### config.mk
export PLATFORM = asap7
export DESIGN_NAME = square_meter
export DESIGN_NICKNAME = d
export VERILOG_FILES = /design/src/rtl/square_meter.sv
export SDC_FILE = /design/constraint.sdc
export NUM_CORES = 1
export LEC_CHECK = 0
export ABC_AREA = 0
export BUFFER_PORTS_ARGS = -buffer_cell BUFx4_ASAP7_75t_R
export CAP_MARGIN = 30
export CORE_MARGIN = 1
export CORE_UTILIZATION = 30
export CORNER = TC
export DETAILED_ROUTE_END_ITERATION = 7
export GPL_TIMING_DRIVEN = 0
export SETUP_SLACK_MARGIN = 5.0
export SLEW_MARGIN = 20
export SYNTH_ARGS = -nofsm -noshare
export SYNTH_HDL_FRONTEND = slang
export SYNTH_SLANG_ARGS = --single-unit
### constraint.sdc
# times in ps, capacitances in fF
create_clock -name clk -period 676 [get_ports clk]
set_input_delay 0 -clock clk [delete_from_list [all_inputs] [get_ports clk]]
set_output_delay 0 -clock clk [all_outputs]
set_load 10 [all_outputs]
### src/rtl/square_meter.sv
// Measures high/low phase lengths of a square wave in TICK_DIV-clock units,
// reporting each completed high+low pair as a rounded (m, n) estimate.
module square_meter #(
  parameter int TICK_DIV = 10,
  parameter int W        = 4
) (
  input  logic         clk,
  input  logic         reset,
  input  logic         sq_in,
  input  logic         clear,
  output logic [W-1:0] hi_ticks,
  output logic [W-1:0] lo_ticks,
  output logic         meas_valid,
  output logic         locked,
  output logic         overflow
);

  // state     | meaning
  // WAIT_EDGE | idle or aborted; waiting for any edge to start a phase
  // MEAS_HI   | timing a high phase
  // MEAS_LO   | timing a low phase; have_hi says a high result is pending
  typedef enum logic [1:0] {
    WAIT_EDGE = 2'd0,
    MEAS_HI   = 2'd1,
    MEAS_LO   = 2'd2
  } state_t;

  localparam int PW    = (TICK_DIV > 1) ? $clog2(TICK_DIV) : 1;
  localparam int HALF1 = TICK_DIV / 2 + 1;

  // Counters restart already holding L = 1 plus the half-unit rounding offset,
  // so the unit count reads floor((L + TICK_DIV/2) / TICK_DIV) directly.
  localparam logic [PW-1:0] PRE_INIT  = (HALF1 >= TICK_DIV) ? PW'(HALF1 - TICK_DIV) : PW'(HALF1);
  localparam logic [W:0]    UNIT_INIT = (HALF1 >= TICK_DIV) ? (W+1)'(1) : '0;
  localparam logic [PW-1:0] PRE_MAX   = PW'(TICK_DIV - 1);
  localparam logic [PW-1:0] PRE_ONE   = PW'(1);
  localparam logic [W:0]    UNIT_ONE  = (W+1)'(1);

  state_t         state;
  state_t         state_nxt;
  logic           s1;
  logic           s2;
  logic [PW-1:0]  prescale;
  logic [W:0]     unit_cnt;
  logic           have_hi;
  logic [W-1:0]   hi_hold;

  logic           edge_det;
  logic           ovf_hit;
  logic [W-1:0]   result;
  logic           hold_ld;
  logic           have_set;
  logic           have_clr;
  logic           strobe;
  logic           ovf_set;

  assign edge_det = s1 ^ s2;
  // Unit count reaching 2^W means the rounded result no longer fits in W bits.
  assign ovf_hit  = (state != WAIT_EDGE) && unit_cnt[W];
  assign result   = unit_cnt[W-1:0];

  always_ff @(posedge clk or posedge reset) begin
    if (reset) begin
      state <= WAIT_EDGE;
    end else if (clear) begin
      state <= WAIT_EDGE;
    end else begin
      state <= state_nxt;
    end
  end

  always_comb begin
    state_nxt = state;
    if (ovf_hit) begin
      state_nxt = WAIT_EDGE;
    end else if (edge_det) begin
      case (state)
        WAIT_EDGE: state_nxt = s1 ? MEAS_HI : MEAS_LO;
        MEAS_HI:   state_nxt = MEAS_LO;
        MEAS_LO:   state_nxt = MEAS_HI;
        default:   state_nxt = WAIT_EDGE;
      endcase
    end
  end

  always_comb begin
    hold_ld  = 1'b0;
    have_set = 1'b0;
    have_clr = 1'b0;
    strobe   = 1'b0;
    ovf_set  = 1'b0;
    if (ovf_hit) begin
      ovf_set  = 1'b1;
      have_clr = 1'b1;
    end else if (edge_det) begin
      case (state)
        WAIT_EDGE: have_clr = ~s1;
        MEAS_HI: begin
          hold_ld  = 1'b1;
          have_set = 1'b1;
        end
        MEAS_LO:   strobe = have_hi;
        default:   have_clr = 1'b1;
      endcase
    end
  end

  always_ff @(posedge clk or posedge reset) begin
    if (reset) begin
      s1         <= 1'b0;
      s2         <= 1'b0;
      prescale   <= '0;
      unit_cnt   <= '0;
      have_hi    <= 1'b0;
      hi_hold    <= '0;
      hi_ticks   <= '0;
      lo_ticks   <= '0;
      meas_valid <= 1'b0;
      locked     <= 1'b0;
      overflow   <= 1'b0;
    end else if (clear) begin
      s1         <= 1'b0;
      s2         <= 1'b0;
      prescale   <= '0;
      unit_cnt   <= '0;
      have_hi    <= 1'b0;
      hi_hold    <= '0;
      hi_ticks   <= '0;
      lo_ticks   <= '0;
      meas_valid <= 1'b0;
      locked     <= 1'b0;
      overflow   <= 1'b0;
    end else begin
      s1 <= sq_in;
      s2 <= s1;

      if (edge_det) begin
        prescale <= PRE_INIT;
        unit_cnt <= UNIT_INIT;
      end else if (state != WAIT_EDGE) begin
        if (prescale == PRE_MAX) begin
          prescale <= '0;
          unit_cnt <= unit_cnt + UNIT_ONE;
        end else begin
          prescale <= prescale + PRE_ONE;
        end
      end

      if (hold_ld) begin
        hi_hold <= result;
      end
      if (have_set) begin
        have_hi <= 1'b1;
      end else if (have_clr) begin
        have_hi <= 1'b0;
      end

      meas_valid <= strobe;
      if (strobe) begin
        hi_ticks <= hi_hold;
        lo_ticks <= result;
      end

      if (ovf_set) begin
        overflow <= 1'b1;
        locked   <= 1'b0;
      end else if (strobe) begin
        locked <= 1'b1;
      end
    end
  end

endmodule

==> results of run 1 <==
==> worst register-to-register path, stage by stage, from the launching register on <==
cell,delay (ps)
DFFASRHQNx1,60
BUFx3,29
AO21x1,38
OR5x1,62
XOR2x2,39
AND2x2,19
==> final cells by class <==
cell class / count / share of cell area, %
well taps: 62 / 6.40
tie cells: 29 / 4.49
flip-flops and latches: 29 / 38.9
repair buffers: 23 / 7.90
multi-input cells: 87 / 32.9
clock buffers: 8 / 3.00
inverters: 26 / 4.03
plain buffers: 6 / 2.38
==> power groups by stage <==
stage / Clock (W) / Sequential [W] / Combinational, W
final: 0.0000389 / 0.0000331 / 0.0000184
after global routing: 0.0000411 / 0.0000332 / 0.0000192
after CTS: 0.0000395 / 0.0000331 / 0.0000176
after detailed placement: 0 / 0.0000341 / 0.0000170
after global placement: 0 / 0.0000341 / 0.0000170
after floorplan: 0 / 0.0000340 / 0.0000148
==> synthesized netlist by cell type, drive strengths merged (3+ instances only) <==
| library cell | number | area share (%) |
|---|---|---|
| XNOR2 | 3 | 2.3 |
| INV | 26 | 5.1 |
| OA21 | 6 | 2.8 |
| OR5 | 4 | 2.1 |
| AO21 | 6 | 2.4 |
| OAI21 | 3 | 1.6 |
| BUF | 6 | 3.0 |
| AND3 | 6 | 2.4 |
| OA211 | 12 | 6.3 |
| OR4 | 3 | 1.4 |
| AND2 | 12 | 4.7 |
| OR3 | 5 | 2.0 |
| NAND2 | 12 | 4.7 |
| XOR2 | 4 | 3.0 |
| DFFASRHQN | 29 | 50 |
==> cell families after synthesis <==
| logic type | Yosys count | share of synthesized area, % |
|---|---|---|
| buffers and inverters | 32 | 8.17 |
| AOI/OAI and AO/OA | 32 | 15.8 |
| DFF | 29 | 49.7 |
| xor gates and xnor gates | 7 | 5.27 |
| other | 1 | 0.198 |
| and+or+nand+nor | 48 | 20.8 |
==> routing by layer <==
layer	vias up	wire, um	share of wire [%]	global-route usage, %
M7	-	0	0	0
M5	0	8	2.1	1.43
M1	580	-	-	-
M4	8	29	7.6	2.03
M6	0	0	0	0
M2	868	151	39	9.52
M3	55	193	50	8.83
==> path summary, 6_finish.rpt <==
check,end,slack [ps],cells past startpoint,start
hold reg to reg,lo_ticks[1],67,2,lo_ticks[1]
max in group asynchronous,hi_ticks[3],575,6,reset
min in group asynchronous,prescale[3],9,4,reset
setup reg to reg,unit_cnt[1],413,5,state[1]
setup / recovery,unit_cnt[1],413,5,state[1]
hold / removal,s1,7,4,sq_in
==> stage by stage <==
stage	worst slack, ps	hold slack, ps	utilization, %
after CTS	412	4.41	38.9
after floorplan	426	-4.65	-
after global routing	405	2.91	39.5
after detailed placement	415	26.7	37.2
final	413	6.62	39.5
after global placement	415	26.5	37.2
==> placed cells by master (no fill, tap or decap), types with 2 or more instances in the layout <==
cell and count:
NOR2x1 2, AO32x1 2, XNOR2x1 2, BUFx2 15
AND3x1 6, BUFx6f 5, OA21x2 6, XOR2x2 3
AND2x2 12, OA211x2 12, INVx1 26, DFFASRHQNx1 29
TIEHIx1 29, BUFx4 14, OR4x1 3, BUFx10 2
AOI21x1 2, NAND2x1 12, OAI21x1 3, OR5x1 4
AO21x1 6, OR3x1 5
==> timing repair <==
| action | in CTS | in global routing |
|---|---|---|
| hold buffers | 5 | 2 |
| hold endpoints to repair | 5 | 10 |
| resized for setup | 0 | 0 |
==> registers in the layout, indices dropped and copies added (netlist names) <==
register and cells:
overflow 1, meas_valid 1, lo_ticks 4, s2 1, have_hi 1, locked 1
s1 1, state 2, hi_ticks 4, unit_cnt 5, hi_hold 4, prescale 4
==> out/metrics.yaml, run 1 <==
floorplanning:
  core_area_um2: 71.4
  ios: 15
  fp.dieH_um: 10.6
  fp.dieW_um: 10.6
  rows: 31
  die_area_um2: 112
  initial_core_util_pct: 31.0
clock_network:
  cts_setup_buffers: 0
  cts_buffers: 5
  tritoncts: "done"
  clock-root-buffer: "BUFx2"
  cts_max_path_buffers: 2
  h-tree-depth: 2
  clock-sinks: 29
  cts.clk_slew.worst_paths_ps: 29
  clkLatencyLatePin_ps: 50
critical_path:
  worstPathRequired_ps: 709
  crit_fanout: 9
  critPathMaxStageDelay_ps: 61
  cp.arrival_ps: 296
  worst_path_max_delay_cell: "OR5x1"
  path_delay_family: "simple AND/OR/NAND/NOR gates"
  critPathCaptureType: "register"
  worstSetupStartpointType: "register"
  path_cells: "BUFx3 -> AO21x1 -> OR5x1 -> XOR2x2 -> AND2x2"
  critPathKind: "reg -> reg"
  crit_buf_inv: 1
timing:
  max_freq_ghz: 3.80
  rsz0062_at_grt: "no"
  hold_viol: 0
  finClkSkew_ps: 4.52
  min_period_ps: 263
  setup_violations: 0
  finalCritPeriodShare_pct: 38.9
  worstMarginPinSlew_ps: 103
  setup_tns_ps: 0
  drv_slew: 0
  relSlewSlack_pct: 67.7
synth:
  synthCells: 149
  synth.distinct_cells: 28
  synth_ff_type: "DFFASRHQNx1"
  async_flop_share_pct: 100
  synth.avg_cell_area_um2: 0.148
  synth_seq_area_share_pct: 49.7
  ys_seq_elements: 29
  ys_warn_count: 1
  syn-cell-area_um2: 22.1
power_and_ir_drop:
  p_sw_w: 0.0000290
  leakage_nw: 21.2
  pwr-share-seq_pct: 36.6
  netSwitchingFraction_pct: 32.0
  combPwrFrac_pct: 20.4
  internal_power_w: 0.0000614
  power_w: 0.0000904
  clkPwrFrac_pct: 43.0
  peakVddDrop_v: 0.000754
  powerDensity_nw_per_um2: 3200
placed_design:
  numPortBuffers: 14
  placed_area_um2: 26.6
  gp_congestion: 0.507
  post-dp-hpwl_um: 270
  place_inst: 253
finish:
  antenna_cells: 0
  drive_above_1_share_pct: 35.6
  area_growth_pct: 27.6
  multiInputGateArea_um2: 9.27
  nets: 211
  nFillCells: 362
  regArea_um2: 11.0
  fin_cells: 270
  stdcell_area_um2: 28.2
global_route:
  grt_overflow: 0
  grt_max_degree: 30
  grt_pass1_vias: 1408
  grt_pass1_wl_um: 632
  grt.total_usage_pct: 4.47
route:
  drc_errors: 0
  wirelength_um: 383
  via_per_inst: 5.60
  drt_iter0_drc: 27
  routedWlPerCell_um: 1.42
  vias: 1511
  ant_nets: 0
  dr.pass1.iters: 2
run:
  drv_cap: 0
outcome:
  run_status: "completed"
worst_hold_path:
  hp-class: "in -> reg"
Note: power is estimated with default switching activity, not from simulation.
==> inputs of run 2 (changes only) <==
--- a/config.mk
+++ b/config.mk
@@ -5,7 +5,7 @@
 export SDC_FILE = /design/constraint.sdc
 export NUM_CORES = 1
 export LEC_CHECK = 0
-export ABC_AREA = 0
+export ABC_AREA = 1
 export BUFFER_PORTS_ARGS = -buffer_cell BUFx4_ASAP7_75t_R
 export CAP_MARGIN = 30
 export CORE_MARGIN = 1
==> constraint.sdc (replaced) <==
# times in ps, capacitances in fF
create_clock -name clk -period 265 [get_ports clk]
set_input_delay 0 -clock clk [delete_from_list [all_inputs] [get_ports clk]]
set_output_delay 0 -clock clk [all_outputs]
set_load 10 [all_outputs]
==> run 2 against run 1 <==
Net effect: worst hold slack got worse by 3.5 ps; clock skew decreased by 0.080 ps; synthesized area rose by 7.0%; largest power group unchanged; critical path type unchanged; routed wire length shrank 5.7%.
==> out/metrics.yaml, run 2 <==
floorplanning:
  ios: 15
  fp.dieW_um: 10.9
  rows: 32
  fp.dieH_um: 10.9
  initial_core_util_pct: 31.1
  core_area_um2: 76.0
  die_area_um2: 118
route:
  routedWlPerCell_um: 1.25
  vias: 1460
  ant_nets: 0
  drc_errors: 0
  wl_m2_um: 158
  drt_iter0_drc: 31
  wirelength_um: 361
  dr.pass1.iters: 3
  via_per_inst: 5.07
  dr_wl_m3_um: 176
  wl_m4_um: 19
clock_network:
  h-tree-depth: 2
  clock-sinks: 29
  clkLatencyLatePin_ps: 50
  cts_setup_buffers: 0
  clock-root-buffer: "BUFx2"
  cts_resized: 0
  tritoncts: "done"
  cts_max_path_buffers: 2
  cts_buffers: 5
  ctsHoldBuffers: 6
  cts.clk_slew.worst_paths_ps: 29
synth:
  synthTopCellsByArea: "DFFASRHQNx1, OAI21x1, NAND2x1"
  ys_seq_elements: 29
  synth_comb_area_leader: "simple AND/OR/NAND/NOR gates"
  syn-cell-area_um2: 23.7
  synth_top_cell_area_share_pct: 46.5
  yosys.area_share.xor_xnor_pct: 3.39
  synth.avg_cell_area_um2: 0.142
  ys_warn_count: 1
  synthAdderAreaFrac_pct: 0
  synth.most_common_cell: "DFFASRHQNx1"
  async_flop_share_pct: 100
  synth.distinct_cells: 22
  synth_ff_type: "DFFASRHQNx1"
  synth_commonest_cells: "DFFASRHQNx1, INVx1, NAND2x1, OAI21x1, NOR2x1"
  synth_top_cell_by_area: "DFFASRHQNx1"
  synth_seq_area_share_pct: 46.5
  synthCells: 167
  synth_simple_gate_area_share_pct: 24.9
  synth_compound_area_share_pct: 17.3
critical_path:
  critPathMaxStageDelay_ps: 84
  crit_fanout: 7
  critPathKind: "reg -> reg"
  critPathCaptureType: "register"
  cp.arrival_ps: 275
  worst_path_max_delay_cell: "DFFASRHQNx1"
  worstSetupStartpointType: "register"
  path_cells: "XNOR2x2 -> NAND2x2 -> INVx2 -> OAI21x1 -> AOI21x1"
  worstPathRequired_ps: 296
timing:
  min_period_ps: 244
  finClkSkew_ps: 4.44
  max_freq_ghz: 4.10
  holdWs_ps: 3.10
  drv_slew: 0
  setup_tns_ps: 0
  rsz0062_at_grt: "no"
  worstMarginPinSlew_ps: 105
  hold_viol: 0
  finalCritPeriodShare_pct: 91.9
  relSlewSlack_pct: 67.1
  setup_violations: 0
global_route:
  grt_use_m3_pct: 7.92
  grt_most_used_layer: "M2"
  grt_max_degree: 12
  grtUsagem4_pct: 1.57
  grt_overflow: 0
  grt.total_usage_pct: 4.08
  grt_pass1_vias: 1361
  grt_pass1_wl_um: 620
  m2_usage_pct: 9.34
worst_hold_path:
  hp-class: "in -> reg"
finish:
  drive_above_1_share_pct: 24.1
  fin_cells: 288
  regMostFlops: "unit_cnt"
  final_cell_mix: "DFFASRHQNx1, TIEHIx1, INVx1"
  largest_register_ffs: 5
  nets: 227
  antenna_cells: 0
  area_growth_pct: 25.3
power_and_ir_drop:
  peakVddDrop_v: 0.00198
  leakage_nw: 21.1
  powerDensity_nw_per_um2: 7750
run:
  drv_cap: 0
placed_design:
  numPortBuffers: 13
  gp_congestion: 0.524
  place_inst: 274
  post-dp-hpwl_um: 284
outcome:
  run_status: "completed"
## run 2: changes by cell type in the layout (fill, tap and decap cells not counted), moves of 4 or more
| cell | before | now |
|---|---|---|
| NAND2x1 | 12 | 21 |
| AO21x1 | 6 | 14 |
| OR3x1 | 5 | 0 |
| OAI21x1 | 3 | 16 |
| NAND3x1 | 0 | 5 |
| AND2x2 | 12 | 5 |
| NOR2x1 | 2 | 15 |
| OR5x1 | 4 | 0 |
| AOI21x1 | 2 | 6 |
| OA211x2 | 12 | 0 |
## run 2: cell families after synthesis
family / Yosys count
compound gates: 39
xor+xnor: 5
buf+inv: 33
flops: 29
other cells: 1
simple gates: 60
## run 2: cell type report
cell class / count / area, um2
Buffer: 3 / 0.379
Fill cell: 399 / 46.4
Sequential cell: 29 / 11.0
Timing Repair Buffer: 21 / 2.06
Tie cell: 29 / 1.27
Inverter: 30 / 1.46
Tap cell: 64 / 1.87
Multi-Input combinational cell: 104 / 10.8
Clock buffer: 8 / 0.846
## run 2: critical path: cells and delay by family (launching register included)
| kind | cells | cell delay (ps) |
|---|---|---|
| flip-flops | 1 | 84 |
| XOR/XNOR | 1 | 50 |
| AO/OA/AOI/OAI | 2 | 37 |
| AND/OR/NAND/NOR | 1 | 27 |
| buffers and inverters | 1 | 25 |
## run 2: path summary, 6_finish.rpt
path,startpoint,endpoint,slack [ps],cells after the start
min,clear,s2,3,4
max in group asynchronous,reset,state[1],187,5
min in group asynchronous,reset,hi_ticks[3],10,4
max reg2reg,s1,unit_cnt[3],21,5
max,s1,unit_cnt[3],21,5
min reg2reg,hi_hold[3],hi_ticks[3],51,1
## run 2: layer usage
metal	up-vias	part of all wire, %
M1	605	-
M2	793	44
M3	52	49
M4	10	5.3
M5	0	1.9
M6	0	0
M7	-	0
## run 2: per-stage QoR
| step | cell area [um2] | worst slack [ps] | total power (W) | utilization, % |
|---|---|---|---|---|
| floorplan | 24.9 | 37.8 | 0.000125 | - |
| global placement | 28.1 | 22.4 | 0.000130 | 36.9 |
| detailed placement | 28.4 | 21.9 | 0.000132 | 37.3 |
| CTS | 29.7 | 21.7 | 0.000232 | 39.0 |
| global route | 29.7 | 10.8 | 0.000239 | 39.0 |
| finish | 29.7 | 21.4 | 0.000230 | 39.0 |
## run 2: power by group
group          switching, W  internal [W]
Sequential       0.00000354     0.0000783
Combinational     0.0000318     0.0000165
Clock             0.0000454     0.0000543
Total             0.0000807      0.000149
==> inputs of run 3 (changes only) <==
--- a/config.mk
+++ b/config.mk
@@ -8,11 +8,14 @@
 export ABC_AREA = 1
 export BUFFER_PORTS_ARGS = -buffer_cell BUFx4_ASAP7_75t_R
 export CAP_MARGIN = 30
+export CELL_PAD_IN_SITES_DETAIL_PLACEMENT = 0
+export CELL_PAD_IN_SITES_GLOBAL_PLACEMENT = 2
 export CORE_MARGIN = 1
 export CORE_UTILIZATION = 30
 export CORNER = TC
 export DETAILED_ROUTE_END_ITERATION = 7
 export GPL_TIMING_DRIVEN = 0
+export PLACE_DENSITY_LB_ADDON = 0.1
 export SETUP_SLACK_MARGIN = 5.0
 export SLEW_MARGIN = 20
 export SYNTH_ARGS = -nofsm -noshare
==> run 3 against run 2 <==
Net effect: the run now ends with hold timing unresolved; worst hold slack lost 3.2 ps; clock skew grew 0.43 ps; sequential share of layout area grew 0.65 points; sequential power is essentially flat; worst setup slack lost 0.31 ps; largest power group is now registers; fmax shrank 0.13%; final cell count shrank 1.0%; clock-buffer cell count shrank 1.
==> out/metrics.yaml, run 3 (synthesis gave the netlist of run 2 again) <==
global_route:
  grt_pass1_wl_um: 677
  grt.total_usage_pct: 4.45
  grt_pass1_vias: 1419
  grt_max_degree: 30
  grt_overflow: 0
critical_path:
  worstSetupStartpointType: "register"
  crit_fanout: 7
  reg2reg_from: "s1"
  worstPathRequired_ps: 295
  critPathKind: "reg -> reg"
  critPathLaunch: "s1"
  cp.arrival_ps: 274
  critPathCaptureType: "register"
run:
  drv_cap: 0
route:
  ant_nets: 0
  via_per_inst: 5.17
  routedWlPerCell_um: 1.40
  wirelength_um: 399
  dr.pass1.iters: 2
  vias: 1473
  drt_iter0_drc: 29
  drc_errors: 0
timing:
  rsz0062_at_grt: "no"
  final.setup.worst_slack_ps: 21.1
  holdWs_ps: -0.0980
  relSlewSlack_pct: 60.7
  setup_tns_ps: 0
  finalCritPeriodShare_pct: 92.1
  setup_violations: 0
  worstMarginPinSlew_ps: 126
  hold_viol: 1
  finClkSkew_ps: 4.88
  max_freq_ghz: 4.10
  min_period_ps: 244
  drv_slew: 0
outcome:
  run_status: "finished with violations"
  violations: "hold timing"
floorplanning:
  fp.dieH_um: 10.9
  rows: 32
  die_area_um2: 118
  ios: 15
  core_area_um2: 76.0
  initial_core_util_pct: 31.1
  fp.dieW_um: 10.9
placed_design:
  post-dp-hpwl_um: 303
  gp_congestion: 0.512
  numPortBuffers: 13
  preCtsSetupSlack_ps: 21.1
power_and_ir_drop:
  p_sw_w: 0.0000780
  combPwrFrac_pct: 22.9
  internal_power_w: 0.000129
  pwr-share-seq_pct: 39.5
  power_w: 0.000207
  netSwitchingFraction_pct: 37.6
  leakage_nw: 20.3
  powerDensity_nw_per_um2: 7110
  clkPwrFrac_pct: 37.6
  peakVddDrop_v: 0.00155
finish:
  nets: 225
  area_growth_pct: 23.2
  largest_register_ffs: 5
  regMostFlops: "unit_cnt"
  final_cell_mix: "DFFASRHQNx1, TIEHIx1, INVx1"
  antenna_cells: 0
  drive_above_1_share_pct: 23.5
clock_network:
  tritoncts: "done"
  clock-sinks: 29
  cts_buffers: 5
  cts_max_path_buffers: 2
  clock-root-buffer: "BUFx2"
  h-tree-depth: 2
  cts.clk_slew.worst_paths_ps: 29
  clkLatencyLatePin_ps: 50
worst_hold_path:
  hp-class: "in -> async"
run 3: through the flow:
step | cells | area [um2] | util [%]
after floorplan | 195 | 24.9 | -
after global placement | 272 | 28.1 | 36.9
after detailed placement | 272 | 28.1 | 36.9
after CTS | 284 | 29.1 | 38.2
after global routing | 285 | 29.1 | 38.3
final | 285 | 29.1 | 38.3
run 3: repair_timing:
action	4_1_cts	5_1_grt
gates resized for setup	0	0
endpoints found under the hold margin	8	29
hold buffers	5	1
setup buffers	0	0
run 3: final cells by class:
class                   count  area (um2)
plain buffers               3       0.379
clock buffers               7       0.612
fillers                   390        46.9
inverters                  30        1.47
multi-input cells         104        10.8
flip-flops and latches     29        11.0
well taps                  64        1.87
tie cells                  29        1.27
repair buffers             19        1.76
run 3: routing by layer:
layer  share of wire, %  wire (um)  GRT usage (%)
M6                    0          0              0
M3                   49        197           8.82
M7                    0          0              0
M2                   44        174           9.84
M4                  3.8         15           1.44
M5                  3.0         12           1.60
run 3: power groups by stage:
stage / Clock [W] / Sequential, W / Combinational [W]
floorplan: 0 / 0.0000842 / 0.0000411
global placement: 0 / 0.0000845 / 0.0000459
detailed placement: 0 / 0.0000846 / 0.0000462
CTS: 0.0000807 / 0.0000820 / 0.0000475
global route: 0.0000844 / 0.0000821 / 0.0000504
finish: 0.0000780 / 0.0000820 / 0.0000474
run 3: path summary, 6_finish.rpt:
check | end | slack [ps] | cells after the start
setup reg to reg | unit_cnt[3] | 21 | 5
max in group asynchronous | hi_hold[3] | 235 | 3
min in group clk | prescale[3] | 4 | 4
hold / removal | overflow | -0.1 | 3
hold reg to reg | hi_ticks[3] | 51 | 1
setup / recovery | unit_cnt[3] | 21 | 5
run 3: critical path, cell delays in order, from the launching register on:
cell	delay [ps]
DFFASRHQNx1	85
XNOR2x2	49
NAND2x2	26
INVx2	25
OAI21x1	21
AOI21x1	16
